File: src/rtl/pipeline_stage_ctrl_pkg.sv
// Shared encodings for the pipeline controller:
// memory status codes and MEM handshake states.
package pipeline_stage_ctrl_pkg;

  localparam logic [1:0] MEM_IDLE = 2'b00;
  localparam logic [1:0] MEM_BUSY = 2'b01;
  localparam logic [1:0] MEM_DONE = 2'b10;

  typedef enum logic [1:0] {
    ST_IDLE = 2'b00,
    ST_WAIT = 2'b01,
    ST_HOLD = 2'b10
  } mem_st_e;

endpackage

File: src/rtl/pipeline_stage_ctrl_if.sv
// Core-side bundle of the pipeline controller:
// per-stage status in, latch enables and PC/mem strobes out.
interface pipeline_stage_ctrl_if #(
  parameter int STAGE_NUM = 5,
  parameter int CNT_WIDTH = 32
) ();

  logic                 if_inst_valid;
  logic [STAGE_NUM-1:0] stage_busy;
  logic                 id_hazard;
  logic                 redirect_valid;
  logic                 mem_req;
  logic [1:0]           mem_vis_status;

  logic [STAGE_NUM-1:0] stage_valid;
  logic [STAGE_NUM-1:0] stage_fire;
  logic                 inst_fetch_enabled;
  logic                 pc_update_en;
  logic                 pc_redirect_en;
  logic                 mem_vis_enabled;
  logic [CNT_WIDTH-1:0] stall_cycle_cnt;

  modport master (
    input  if_inst_valid,
    input  stage_busy,
    input  id_hazard,
    input  redirect_valid,
    input  mem_req,
    input  mem_vis_status,
    output stage_valid,
    output stage_fire,
    output inst_fetch_enabled,
    output pc_update_en,
    output pc_redirect_en,
    output mem_vis_enabled,
    output stall_cycle_cnt
  );

  modport slave (
    output if_inst_valid,
    output stage_busy,
    output id_hazard,
    output redirect_valid,
    output mem_req,
    output mem_vis_status,
    input  stage_valid,
    input  stage_fire,
    input  inst_fetch_enabled,
    input  pc_update_en,
    input  pc_redirect_en,
    input  mem_vis_enabled,
    input  stall_cycle_cnt
  );

endinterface

File: src/rtl/pipeline_stage_ctrl_mem_access_fsm.sv
// MEM-stage access handshake: one request pulse,
// wait for done, park in HOLD while downstream is blocked.
module mem_access_fsm
  import pipeline_stage_ctrl_pkg::*;
(
  input  logic       clk,
  input  logic       rst,
  input  logic       rdy_in_i,
  input  logic       active_i,
  input  logic [1:0] status_i,
  input  logic       ds_stall_i,
  input  logic       fire_i,
  output logic       mem_hold_o,
  output logic       mem_vis_enabled_o
);

  mem_st_e state_q, state_d;

  always_ff @(posedge clk) begin
    if (rst) begin
      state_q <= ST_IDLE;
    end else if (rdy_in_i) begin
      state_q <= state_d;
    end
  end

  always_comb begin
    state_d = state_q;
    unique case (state_q)
      ST_IDLE: begin
        if (active_i) state_d = ST_WAIT;
      end
      ST_WAIT: begin
        if (status_i == MEM_DONE) begin
          if (fire_i && !ds_stall_i) state_d = ST_IDLE;
          else                       state_d = ST_HOLD;
        end
      end
      ST_HOLD: begin
        if (fire_i) state_d = ST_IDLE;
      end
      default: state_d = ST_IDLE;
    endcase
  end

  always_comb begin
    mem_hold_o        = 1'b0;
    mem_vis_enabled_o = 1'b0;
    unique case (state_q)
      ST_IDLE: begin
        mem_hold_o        = active_i;
        mem_vis_enabled_o = active_i & rdy_in_i;
      end
      ST_WAIT: begin
        // reserved status 2'b11 waits like busy
        unique case (status_i)
          MEM_DONE:           mem_hold_o = 1'b0;
          MEM_IDLE, MEM_BUSY: mem_hold_o = 1'b1;
          default:            mem_hold_o = 1'b1;
        endcase
      end
      ST_HOLD: mem_hold_o = 1'b0;
      default: mem_hold_o = 1'b0;
    endcase
  end

endmodule

File: src/rtl/pipeline_stage_ctrl.sv
// N-stage valid/stall/fire controller with load-use bubbles,
// branch flush and the MEM access handshake.
module pipeline_stage_ctrl
  import pipeline_stage_ctrl_pkg::*;
#(
  parameter int STAGE_NUM = 5,
  parameter int ID_STAGE  = 1,
  parameter int EXE_STAGE = 2,
  parameter int MEM_STAGE = 3,
  parameter int CNT_WIDTH = 32
) (
  input  logic clk,
  input  logic rst,
  input  logic rdy_in,
  pipeline_stage_ctrl_if.master bus
);

  logic [STAGE_NUM-1:1] valid_q, valid_d;
  logic [CNT_WIDTH-1:0] cnt_q, cnt_d;

  logic [STAGE_NUM-1:0] v;
  logic [STAGE_NUM:0]   chain;
  logic [STAGE_NUM-1:0] stall;
  logic [STAGE_NUM-1:0] fire;
  logic                 redir;
  logic                 mem_hold;
  logic                 mem_vis;
  logic                 mem_active;

  // the stall chain runs from WB toward IF
  always_comb begin
    v = '0;
    if (!rst) v = {valid_q, bus.if_inst_valid};
    chain = '0;
    for (int i = STAGE_NUM - 1; i >= 0; i--) begin
      chain[i] = v[i] & (bus.stage_busy[i] | chain[i+1]
               | ((i == MEM_STAGE) && mem_hold)
               | ((i == ID_STAGE) && bus.id_hazard));
    end
    stall = chain[STAGE_NUM-1:0];
    fire  = v & ~stall & {STAGE_NUM{rdy_in}};
  end

  assign mem_active = v[MEM_STAGE] & bus.mem_req;

  mem_access_fsm u_mem_fsm (
    .clk               (clk),
    .rst               (rst),
    .rdy_in_i          (rdy_in),
    .active_i          (mem_active),
    .status_i          (bus.mem_vis_status),
    .ds_stall_i        (chain[MEM_STAGE+1]),
    .fire_i            (fire[MEM_STAGE]),
    .mem_hold_o        (mem_hold),
    .mem_vis_enabled_o (mem_vis)
  );

  assign redir = bus.redirect_valid & fire[EXE_STAGE];

  // a flush beats any stall in the front stages
  always_comb begin
    valid_d = valid_q;
    for (int i = 1; i < STAGE_NUM; i++) begin
      if (redir && (i <= EXE_STAGE)) valid_d[i] = 1'b0;
      else if (stall[i])             valid_d[i] = valid_q[i];
      else                           valid_d[i] = fire[i-1];
    end
  end

  always_comb begin
    cnt_d = cnt_q;
    if (stall[0]) cnt_d = cnt_q + CNT_WIDTH'(1);
  end

  always_ff @(posedge clk) begin
    if (rst) begin
      valid_q <= '0;
      cnt_q   <= '0;
    end else if (rdy_in) begin
      valid_q <= valid_d;
      cnt_q   <= cnt_d;
    end
  end

  assign bus.stage_valid        = v;
  assign bus.stage_fire         = fire;
  assign bus.pc_redirect_en     = redir;
  assign bus.pc_update_en       = fire[0] & ~redir;
  assign bus.inst_fetch_enabled = rdy_in & ~rst & ~stall[1];
  assign bus.mem_vis_enabled    = mem_vis;
  assign bus.stall_cycle_cnt    = rst ? '0 : cnt_q;

endmodule

File: src/flat_wrapper.sv
// flat-port wrapper written by rule: the top's interface ports become plain ports
module pipeline_stage_ctrl_flat import pipeline_stage_ctrl_pkg::*;
#(
  parameter int STAGE_NUM = 5,
  parameter int ID_STAGE  = 1,
  parameter int EXE_STAGE = 2,
  parameter int MEM_STAGE = 3,
  parameter int CNT_WIDTH = 32
)
  (clk, rst, rdy_in, bus_if_inst_valid, bus_stage_busy, bus_id_hazard, bus_redirect_valid, bus_mem_req, bus_mem_vis_status, bus_stage_valid, bus_stage_fire, bus_inst_fetch_enabled, bus_pc_update_en, bus_pc_redirect_en, bus_mem_vis_enabled, bus_stall_cycle_cnt);
  pipeline_stage_ctrl_if #(.STAGE_NUM(STAGE_NUM), .CNT_WIDTH(CNT_WIDTH)) bus_i ();
  input  logic clk;
  input  logic rst;
  input  logic rdy_in;
  input wire logic [$bits(bus_i.if_inst_valid)-1:0] bus_if_inst_valid;
  input wire logic [$bits(bus_i.stage_busy)-1:0] bus_stage_busy;
  input wire logic [$bits(bus_i.id_hazard)-1:0] bus_id_hazard;
  input wire logic [$bits(bus_i.redirect_valid)-1:0] bus_redirect_valid;
  input wire logic [$bits(bus_i.mem_req)-1:0] bus_mem_req;
  input wire logic [$bits(bus_i.mem_vis_status)-1:0] bus_mem_vis_status;
  output wire logic [$bits(bus_i.stage_valid)-1:0] bus_stage_valid;
  output wire logic [$bits(bus_i.stage_fire)-1:0] bus_stage_fire;
  output wire logic [$bits(bus_i.inst_fetch_enabled)-1:0] bus_inst_fetch_enabled;
  output wire logic [$bits(bus_i.pc_update_en)-1:0] bus_pc_update_en;
  output wire logic [$bits(bus_i.pc_redirect_en)-1:0] bus_pc_redirect_en;
  output wire logic [$bits(bus_i.mem_vis_enabled)-1:0] bus_mem_vis_enabled;
  output wire logic [$bits(bus_i.stall_cycle_cnt)-1:0] bus_stall_cycle_cnt;
  assign bus_i.if_inst_valid = bus_if_inst_valid;
  assign bus_i.stage_busy = bus_stage_busy;
  assign bus_i.id_hazard = bus_id_hazard;
  assign bus_i.redirect_valid = bus_redirect_valid;
  assign bus_i.mem_req = bus_mem_req;
  assign bus_i.mem_vis_status = bus_mem_vis_status;
  assign bus_stage_valid = bus_i.stage_valid;
  assign bus_stage_fire = bus_i.stage_fire;
  assign bus_inst_fetch_enabled = bus_i.inst_fetch_enabled;
  assign bus_pc_update_en = bus_i.pc_update_en;
  assign bus_pc_redirect_en = bus_i.pc_redirect_en;
  assign bus_mem_vis_enabled = bus_i.mem_vis_enabled;
  assign bus_stall_cycle_cnt = bus_i.stall_cycle_cnt;
  pipeline_stage_ctrl #(.STAGE_NUM(STAGE_NUM), .ID_STAGE(ID_STAGE), .EXE_STAGE(EXE_STAGE), .MEM_STAGE(MEM_STAGE), .CNT_WIDTH(CNT_WIDTH)) u_core (.clk(clk), .rst(rst), .rdy_in(rdy_in), .bus(bus_i));
endmodule
File: config.mk
export PLATFORM = asap7
export DESIGN_NAME = pipeline_stage_ctrl_flat
export DESIGN_NICKNAME = d
export VERILOG_FILES = /design/src/rtl/pipeline_stage_ctrl_pkg.sv /design/src/rtl/pipeline_stage_ctrl_if.sv /design/src/rtl/pipeline_stage_ctrl_mem_access_fsm.sv /design/src/rtl/pipeline_stage_ctrl.sv /design/src/flat_wrapper.sv
export SDC_FILE = /design/constraint.sdc
export NUM_CORES = 1
export LEC_CHECK = 0
export ABC_AREA = 0
export BUFFER_PORTS_ARGS = -buffer_cell BUFx2_ASAP7_75t_R
export CAP_MARGIN = 10
export CORE_ASPECT_RATIO = 0.7
export CORE_MARGIN = 1.5
export CORE_UTILIZATION = 35
export CORNER = BC
export CTS_CLUSTER_SIZE = 8
export DETAILED_ROUTE_END_ITERATION = 7
export PLACE_DENSITY = 0.64
export SETUP_SLACK_MARGIN = 10.0
export SYNTH_ARGS = -nofsm -noshare
export SYNTH_HDL_FRONTEND = slang
export SYNTH_SLANG_ARGS = --single-unit
File: constraint.sdc
# times in ps, capacitances in fF
create_clock -name clk -period 610 [get_ports clk]
set_input_delay 61 -clock clk [delete_from_list [all_inputs] [get_ports clk]]
set_output_delay 61 -clock clk [all_outputs]
set_load 10 [all_outputs]
==> flow_summary.toml, run 1 <==
[placed_design]
place_area_sq_um = 39.9
place_congestion = 0.542
dp_hpwl_um = 588
port_buffers = 59

[yosys]
synthFlopType = "DFFHQNx1"
synth_area_sq_um = 35.5
synthCells = 287
yosysUniqueCellTypes = 36
synth_nets = 301
synth_area_leaders = "DFFHQNx1 (31%), NOR2x1 (11%), OR3x1 (5.2%), AO21x1 (3.9%), INVx1 (3.4%)"
async_reset_ff_share_pct = 0
yosys.area.top_type = "DFFHQNx1"
yosysWarnings = 1
seq_area_frac_synth_pct = 31.2
synth_most_common_cell = "NOR2x1"
yosysTopAreaCellShare_pct = 31.2
ys_top_cells_by_count = "NOR2x1 (44), DFFHQNx1 (38), INVx1 (28)"
synth_seq_cells = 38
syn_avg_cell_area_sq_um = 0.124

[power]
netSwitchingPower_w = 0.0000451
power_density_mw_per_mm2 = 4440
switching_share_pct = 24.9
peakVddDrop_mv = 1.06
combPwrFrac_pct = 10.0
p_int_w = 0.000136
power_frac_seq_pct = 52.1
pwr-share-clk_pct = 37.9
p_leak_nw = 24.0

[clock_network]
postCtsResizedCells = 0
postCtsHoldBufs = 0
cts_max_level = 2
cts-root-buf = "BUFx4"
clk_pin_slew_ps = 17
cts.path.max_buffers = 2
clk_latency_ps = 42
tritoncts = "built"
post-cts-setup-buffers = 0
numClockSinks = 38
cts_made_buffers = 5

[routing]
wl_m4_um = 97
top_layer = "M5"
viasPerCell = 7.24
initialDrtViolationCount = 52
vias = 2876
drt_pre_antenna_iters = 4
routedWlPerCell_um = 1.97
wl_m2_um = 346
ant_nets = 0
wl_um = 782
wl_m3_um = 320
route.detailed.drc = 0

[worst_setup_path]
worstPathRequired_ps = 549
worst_setup_path_start_kind = "input pin"
worstSetupEndpointType = "output port"
crit_arrival_ps = 274
crit_fanout = 16
path_class = "input pin to output port"

[timing]
hold_violations = 0
max_slew_margin_pct = 61.2
fin_crit_ps = 335
rsz0062_at_grt = "false"
drv_slew = 0
setup_tns_ps = 0
skew_ps = 3.35
finalSetupViolCount = 0
tightest_slew_ps = 124
fin_crit_sh_pct = 55.0
clock.fmax_mhz = 2980

[min_path]
hold_path.class = "input pin to register"

[floorplan]
die_area_sq_um = 172
start_util_pct = 36.6
coreArea_sq_um = 97.1
fp.dieH_um = 11.4
fp-row-count = 30
num_io_pins = 60
die_w_um = 15.0

[cells_and_area]
layout-drive-gt1-share_pct = 34.4
final_nets = 350
area_delta_synth_final_pct = 14.8
diodes = 0
fillerInstances = 510
final_area_sq_um = 40.8

[run_status]
status = "complete, no violations"

[global_routing]
globalRoute.totalOverflow = 0
grt_start_max_net_pins = 40
grt_usage_pct = 5.33
grt_pass1_wl_um = 1240
grt_pass1_vias = 2609

[flow_run]
drv_cap = 0
[path summary, 6_finish.rpt]
| check | start | end | slack (ps) | cells past startpoint |
|---|---|---|---|---|
| max reg2reg | u_core.cnt_q[9] | u_core.cnt_q[23] | 375 | 6 |
| max | rst | bus_pc_update_en | 275 | 8 |
| min | rst | u_core.valid_q[4] | 35 | 2 |
| min reg2reg | u_core.cnt_q[11] | u_core.cnt_q[11] | 44 | 1 |
[final cells by class]
type	count	area (sq um)	share of cell area, %
Sequential cell	38	11.1	27.2
Tap cell	60	1.75	4.29
Timing Repair Buffer	60	4.39	10.8
Clock buffer	8	0.933	2.29
Inverter	29	1.28	3.15
Multi-Input combinational cell	202	21.4	52.4
[sequential cells by signal, summed over array words and instances (netlist names)]
register / flops
u_core.cnt_q: 32
u_core.valid_q: 4
u_core.u_mem_fsm.state_q: 2
[critical path, cell delays in order]
cell     delay (ps)
BUFx2            24
NOR2x2           19
AND4x2           25
OR3x2            29
OAI21x1          39
AND2x2           29
OA21x2           16
BUFx2            25
[metal layers]
metal  GRT usage, %  vias up
M3             8.85      188
M7                0        -
M4             3.05       29
M2             13.3     1534
M5             1.01        0
M1                -     1125
M6                0        0
[per-stage QoR]
step	hold WS, ps	power (W)	std cells	worst slack [ps]	utilization, %
after floorplan	41.6	0.000114	287	292	-
after global placement	43.7	0.000116	389	280	41.1
after detailed placement	43.3	0.000116	389	276	41.1
after CTS	34.5	0.000182	397	275	42.0
after global routing	33.5	0.000185	397	268	42.0
final	34.8	0.000181	397	275	42.0
[layout by cell type, fill, tap and decap left out, types with 6 or more instances in the layout]
cell type and n:
AND2x2 6, OA21x2 12, BUFx2 60, AND5x1 9, OR3x1 21, AND4x1 6, OAI21x1 9, NOR2x1 44
AO21x1 16, OR4x1 11, OA211x2 6, OR2x2 8, DFFHQNx1 38, OR5x1 8, AND3x1 12, INVx1 28
[power by group through the flow]
stage	clock, W	combinational [W]	sequential, W
global route	0.0000725	0.0000188	0.0000942
CTS	0.0000691	0.0000181	0.0000944
detailed placement	0	0.0000180	0.0000979
global placement	0	0.0000179	0.0000979
floorplan	0	0.0000161	0.0000979
finish	0.0000686	0.0000180	0.0000943
[cell families (layout without fill, tap and decap cells)]
family | count (synthesis) | after routing | synth area share (%)
and+or+nand+nor | 140 | 140 | 38.0
AOI/OAI and AO/OA | 61 | 61 | 21.6
buffers and inverters | 47 | 97 | 8.74
DFF | 38 | 38 | 31.2
xor gates and xnor gates | 1 | 1 | 0.492
Power figures use the tool's default switching activity.
==> run 2: changes to the inputs <==
--- a/config.mk
+++ b/config.mk
@@ -5,7 +5,7 @@
 export SDC_FILE = /design/constraint.sdc
 export NUM_CORES = 1
 export LEC_CHECK = 0
-export ABC_AREA = 0
+export ABC_AREA = 1
 export BUFFER_PORTS_ARGS = -buffer_cell BUFx2_ASAP7_75t_R
 export CAP_MARGIN = 10
 export CORE_ASPECT_RATIO = 0.7
@@ -14,7 +14,7 @@
 export CORNER = BC
 export CTS_CLUSTER_SIZE = 8
 export DETAILED_ROUTE_END_ITERATION = 7
-export PLACE_DENSITY = 0.64
+export PLACE_DENSITY = 0.63
 export SETUP_SLACK_MARGIN = 10.0
 export SYNTH_ARGS = -nofsm -noshare
 export SYNTH_HDL_FRONTEND = slang
==> constraint.sdc (replaced) <==
# times in ps, capacitances in fF
create_clock -name clk -period 350 [get_ports clk]
set_input_delay 35 -clock clk [delete_from_list [all_inputs] [get_ports clk]]
set_output_delay 35 -clock clk [all_outputs]
set_load 10 [all_outputs]
==> run 2 against run 1 <==
Net effect: final cell count increased by 25%; wire length rose by 8.7%; design area up 21%; largest power group unchanged; highest routed layer unchanged; area after synthesis grew 22%; sequential power increased by 75%; count of clock-buffer cells in the layout is 1 lower; first-iteration DRC count fell by 38%; clock skew increased by 0.085 ps; via count grew 8.1%; combinational power rose by 130%.
==> flow_summary.toml, run 2 <==
[run_status]
status = "complete, no violations"

[worst_setup_path]
cpLargestDelayFamily = "simple AND/OR/NAND/NOR gates"
crit_top_cell = "AOI21x1"
slowest_stage = "DFFHQNx1"
r2r_slack_ps = 77
crit_chain = "INVx1 -> NOR2x1 -> AOI21x1 -> NAND2x1 -> AOI21x1 -> AOI21x1 -> OAI21x1 -> AND3x1 -> AND2x2 -> BUFx2"
reg2reg_from = "u_core.u_mem_fsm.state_q[1]"
worstSetupEndpointType = "output port"
crit_arrival_ps = 264
reg2reg_depth = 11
path_class = "register to output port"
crit_fanout = 5
r2r_end = "u_core.cnt_q[13]"
critPathMaxStageDelay_ps = 48
worst_setup_path_start_kind = "register"
worstPathRequired_ps = 315
path_buf_inv = 2

[yosys]
yosysWarnings = 1
syn_avg_cell_area_sq_um = 0.115
yosysTopAreaCellShare_pct = 25.6
synth_nets = 390
yosysUniqueCellTypes = 23
synth_area_sq_um = 43.4
synth_area_leaders = "DFFHQNx1 (26%), NOR2x1 (14%), AOI21x1 (11%), OAI21x1 (7.8%), NAND2x1 (7.5%)"
seq_area_frac_synth_pct = 25.6
async_reset_ff_share_pct = 0
synthFlopType = "DFFHQNx1"
yosys.area.top_type = "DFFHQNx1"
ys_top_cells_by_count = "NOR2x1 (69), INVx1 (50), AOI21x1 (42)"
synth_most_common_cell = "NOR2x1"
synthCells = 376
synth_seq_cells = 38

[power]
switching_share_pct = 27.3
p_int_w = 0.000249
p_leak_nw = 29.2
power_density_mw_per_mm2 = 6910
combPwrFrac_pct = 12.2
power_frac_seq_pct = 48.3
netSwitchingPower_w = 0.0000932
pwr-share-clk_pct = 39.5
peakVddDrop_mv = 2.61

[floorplan]
start_util_pct = 35.6
die_w_um = 16.3
die_area_sq_um = 201
num_io_pins = 60
coreArea_sq_um = 122
fp.dieH_um = 12.3
fp-row-count = 34

[placed_design]
place_worst_setup_slack_ps = 76.2
place_area_sq_um = 48.4
port_buffers = 59
dp_hpwl_um = 653
place_congestion = 0.544

[cells_and_area]
largest_reg_flops = 32
layout-drive-gt1-share_pct = 26.7
final_cell_mix = "NOR2x1 (69), BUFx2 (59), INVx1 (50)"
diodes = 0
top_register = "u_core.cnt_q"
largest_registers = "u_core.cnt_q: 32 flops, u_core.valid_q: 4 flops, u_core.u_mem_fsm.state_q: 2 flops"
area_delta_synth_final_pct = 14.1
post-route-util_pct = 40.6
final_area_sq_um = 49.5
fillerInstances = 606
final_common_cell = "NOR2x1"
final_nets = 440

[clock_network]
postCtsHoldBufs = 0
cts.path.max_buffers = 2
numClockSinks = 38
clk_pin_slew_ps = 20
cts_max_level = 2
tritoncts = "built"
post-cts-setup-buffers = 0
cts_made_buffers = 5
cts-root-buf = "BUFx4"
clk_latency_ps = 44
postCtsResizedCells = 0

[timing]
worst_slack_ps = 50.6
hold_violations = 0
rsz0062_at_grt = "false"
drv_slew = 0
setup_tns_ps = 0
fin_crit_sh_pct = 85.6
tightest_slew_ps = 117
fin_crit_ps = 299
finalSetupViolCount = 0
max_slew_margin_pct = 63.5
clock.fmax_mhz = 3340
skew_ps = 3.44
hold_ws_ps = 20.2

[routing]
ant_nets = 0
wl_um = 850
viasPerCell = 6.28
vias = 3110
drt_pre_antenna_iters = 3
routedWlPerCell_um = 1.72
initialDrtViolationCount = 32
route.detailed.drc = 0

[global_routing]
globalRoute.totalOverflow = 0
grt_usage_pct = 5.25
grt_pass1_vias = 2989
grt_start_max_net_pins = 44
grt_pass1_wl_um = 1400

[min_path]
hold_start = "rdy_in"
min_path_cells = 3
hold_path.class = "input pin to register"
worst_hold_path.endpoint = "u_core.valid_q[3]"

[flow_run]
drv_cap = 0
-- run 2: cell types whose count changed after synthesis, moves of 9 or more --
cell     change
AOI21x1     +40
NAND2x1     +33
NOR2x1      +25
INVx1       +22
OR3x1       -21
OAI21x1     +20
XOR2x2      +20
OA21x2      -12
AND5x1       -9
-- run 2: per-stage QoR --
step,std cells,total power (W)
finish,495,0.000342
floorplan,376,0.000208
global placement,487,0.000213
global route,495,0.000350
CTS,495,0.000344
detailed placement,487,0.000214
-- run 2: area by class of cell --
type / count / area [sq um] / area share [%]
flip-flops and latches: 38 / 11.1 / 22.4
inverters: 50 / 2.19 / 4.42
multi-input cells: 268 / 28.5 / 57.6
repair buffers: 63 / 4.65 / 9.40
well taps: 68 / 1.98 / 4.01
clock buffers: 7 / 0.977 / 1.97
clock inverters: 1 / 0.0729 / 0.147
-- run 2: worst min-delay path, stage by stage --
cell,delay (ps)
BUFx2,18
NAND2x1,7
AO21x1,14
-- run 2: logic make-up after synthesis --
logic type             count (synthesis)  share of synthesized area (%)
XOR/XNOR                              21                           7.77
buffers and inverters                 70                           8.68
AO/OA/AOI/OAI                         83                           21.8
flip-flops                            38                           25.6
AND/OR/NAND/NOR                      164                           36.2
-- run 2: how the worst max path moves through the flow --
stage | startpoint | end | cells after the start
CTS | u_core.u_mem_fsm.state_q[1] | bus_pc_update_en | 10
global route | u_core.u_mem_fsm.state_q[1] | bus_pc_update_en | 10
global placement | rst | u_core.cnt_q[8] | 10
finish | u_core.u_mem_fsm.state_q[1] | bus_pc_update_en | 10
floorplan | rst | bus_pc_update_en | 9
detailed placement | rst | u_core.cnt_q[8] | 10
-- run 2: power groups by stage --
stage	Clock (W)	Sequential, W	Combinational [W]
floorplan	0	0.000172	0.0000362
global placement	0	0.000172	0.0000416
detailed placement	0	0.000172	0.0000419
CTS	0.000137	0.000165	0.0000420
global route	0.000141	0.000165	0.0000434
finish	0.000135	0.000165	0.0000416
-- run 2: metal layers --
layer  wire length (um)  global-route usage [%]
M7                    0                       0
M6                    0                       0
M5                   32                    1.38
M4                   54                    1.80
M3                  375                    9.58
M2                  388                    12.8
==> run 3: changes to the inputs <==
--- a/config.mk
+++ b/config.mk
@@ -12,6 +12,7 @@
 export CORE_MARGIN = 1.5
 export CORE_UTILIZATION = 35
 export CORNER = BC
+export CTS_BUF_LIST = BUFx4_ASAP7_75t_R BUFx8_ASAP7_75t_R BUFx16f_ASAP7_75t_R
 export CTS_CLUSTER_SIZE = 8
 export DETAILED_ROUTE_END_ITERATION = 7
 export PLACE_DENSITY = 0.63
==> run 3 against run 2 <==
Net effect: sequential cell count stayed put; total power shrank 11%; global-route usage barely moved; combinational power barely moved; die area stayed put; via count is 0.55% higher; non-clock buffer count unchanged; final cell count did not move; wire length up 0.12%; sequential power is essentially flat; sequential share of layout area up 0.16 points; critical endpoint unchanged; largest cell class unchanged; largest power group unchanged; highest routed layer unchanged.
==> flow_summary.toml, run 3 (synthesis gave the netlist of run 2 again) <==
[timing]
hold_violations = 0
tightest_slew_ps = 117
rsz0062_at_grt = "false"
fin_crit_ps = 300
fin_crit_sh_pct = 85.6
skew_ps = 3.50
setup_tns_ps = 0
drv_slew = 0
worst_slack_ps = 50.4
max_slew_margin_pct = 63.6
clock.fmax_mhz = 3340
finalSetupViolCount = 0

[power]
peakVddDrop_mv = 1.75
pwr-share-clk_pct = 32.3
combPwrFrac_pct = 13.6
netSwitchingPower_w = 0.0000931
switching_share_pct = 30.5
p_leak_nw = 28.8
power_frac_seq_pct = 54.1
p_int_w = 0.000212
power_density_mw_per_mm2 = 6220

[clock_network]
cts_made_buffers = 5
numClockSinks = 38
postCtsHoldBufs = 0
cts_max_level = 2
clk_latency_ps = 44
post-cts-setup-buffers = 0
clk_pin_slew_ps = 20
postCtsResizedCells = 0
tritoncts = "built"
cts.path.max_buffers = 2
cts-root-buf = "BUFx4"

[routing]
route.detailed.drc = 0
wl_m4_um = 56
top_layer = "M5"
wl_um = 851
wl_m3_um = 373
vias = 3127
viasPerCell = 6.32
drt_pre_antenna_iters = 2
routedWlPerCell_um = 1.72
initialDrtViolationCount = 44
ant_nets = 0
wl_m2_um = 387

[placed_design]
place_worst_setup_slack_ps = 76.2
place_area_sq_um = 48.4
dp_hpwl_um = 653
port_buffers = 59
place_congestion = 0.544

[cells_and_area]
top_register = "u_core.cnt_q"
final_cell_mix = "NOR2x1 (69), BUFx2 (59), INVx1 (50)"
final_common_cell = "NOR2x1"
regArea_sq_um = 11.1
largest_registers = "u_core.cnt_q: 32 flops, u_core.valid_q: 4 flops, u_core.u_mem_fsm.state_q: 2 flops"
final_nets = 440
diodes = 0
layout-drive-gt1-share_pct = 26.7
fillerInstances = 609
area_delta_synth_final_pct = 13.3
multiInputGateArea_sq_um = 28.5
largest_reg_flops = 32
final_area_sq_um = 49.1

[min_path]
worst_hold_path.endpoint = "u_core.valid_q[3]"
hold_path.class = "input pin to register"
hold_start = "rdy_in"
min_path_cells = 3

[worst_setup_path]
reg2reg_depth = 11
reg2reg_from = "u_core.u_mem_fsm.state_q[1]"
crit_top_cell = "AOI21x1"
slowest_stage = "DFFHQNx1"
crit_fanout = 5
worstSetupEndpointType = "output port"
crit_chain = "INVx1 -> NOR2x1 -> AOI21x1 -> NAND2x1 -> AOI21x1 -> AOI21x1 -> OAI21x1 -> AND3x1 -> AND2x2 -> BUFx2"
cpLargestDelayFamily = "simple AND/OR/NAND/NOR gates"
worst_setup_path_start_kind = "register"
worstPathRequired_ps = 315
critPathMaxStageDelay_ps = 48
cp-startpoint = "u_core.u_mem_fsm.state_q[1]"
path_class = "register to output port"
r2r_end = "u_core.cnt_q[15]"
crit_arrival_ps = 265
r2r_slack_ps = 78
path_buf_inv = 2

[global_routing]
grt_usage_pct = 5.27
grt_pass1_vias = 2979
globalRoute.totalOverflow = 0
grt_start_max_net_pins = 44
grt_pass1_wl_um = 1400

[floorplan]
coreArea_sq_um = 122
fp-row-count = 34
start_util_pct = 35.6
num_io_pins = 60
die_area_sq_um = 201
die_w_um = 16.3
fp.dieH_um = 12.3

[run_status]
status = "complete, no violations"

[flow_run]
drv_cap = 0
==> run 3: cell types whose count changed in the layout (fill, tap and decap cells not counted) <==
cell | previous run | this run
INVx2 | 0 | 2
BUFx12 | 2 | 0
==> run 3: final cells by class <==
type	count	area share, %
Clock buffer	5	1.04
Clock inverter	3	0.386
Inverter	50	4.45
Multi-Input combinational cell	268	58.1
Sequential cell	38	22.6
Tap cell	68	4.04
Timing Repair Buffer	63	9.47
==> run 3: worst max-delay path by stage <==
| stage | end | cells after the start |
|---|---|---|
| floorplan | bus_pc_update_en | 9 |
| global placement | u_core.cnt_q[8] | 10 |
| detailed placement | u_core.cnt_q[8] | 10 |
| CTS | bus_pc_update_en | 10 |
| global route | bus_pc_update_en | 10 |
| finish | bus_pc_update_en | 10 |
==> run 3: metrics by stage <==
| step | total power (W) | cells | util [%] | hold WS [ps] |
|---|---|---|---|---|
| 2_1_floorplan | 0.000208 | 376 | - | 51.4 |
| 3_3_place_gp | 0.000213 | 487 | 39.7 | 53.9 |
| 3_5_place_dp | 0.000214 | 487 | 39.7 | 54.0 |
| 4_1_cts | 0.000307 | 495 | 40.3 | 19.2 |
| 5_1_grt | 0.000314 | 495 | 40.3 | 19.7 |
| 6_report | 0.000305 | 495 | 40.3 | 20.0 |
==> run 3: routing by layer <==
layer  vias up  track usage (%)
M5           0             1.44
M3         132             9.47
M7           -                0
M4          49             1.86
M2        1661             13.0
M6           0                0
M1        1285                -
==> run 3: worst register-to-register path, delay by kind of cell, from the launching register on <==
kind,cells,stage delay (ps)
buf+inv,2,59
simple gates,3,68
flops,1,48
compound gates,6,84
==> run 3: power by group through the flow <==
stage          Sequential (W)  Clock (W)  Combinational [W]
2_1_floorplan        0.000172          0          0.0000362
3_3_place_gp         0.000172          0          0.0000416
3_5_place_dp         0.000172          0          0.0000419
4_1_cts              0.000165   0.000100          0.0000420
5_1_grt              0.000165   0.000105          0.0000434
6_report             0.000165  0.0000985          0.0000416
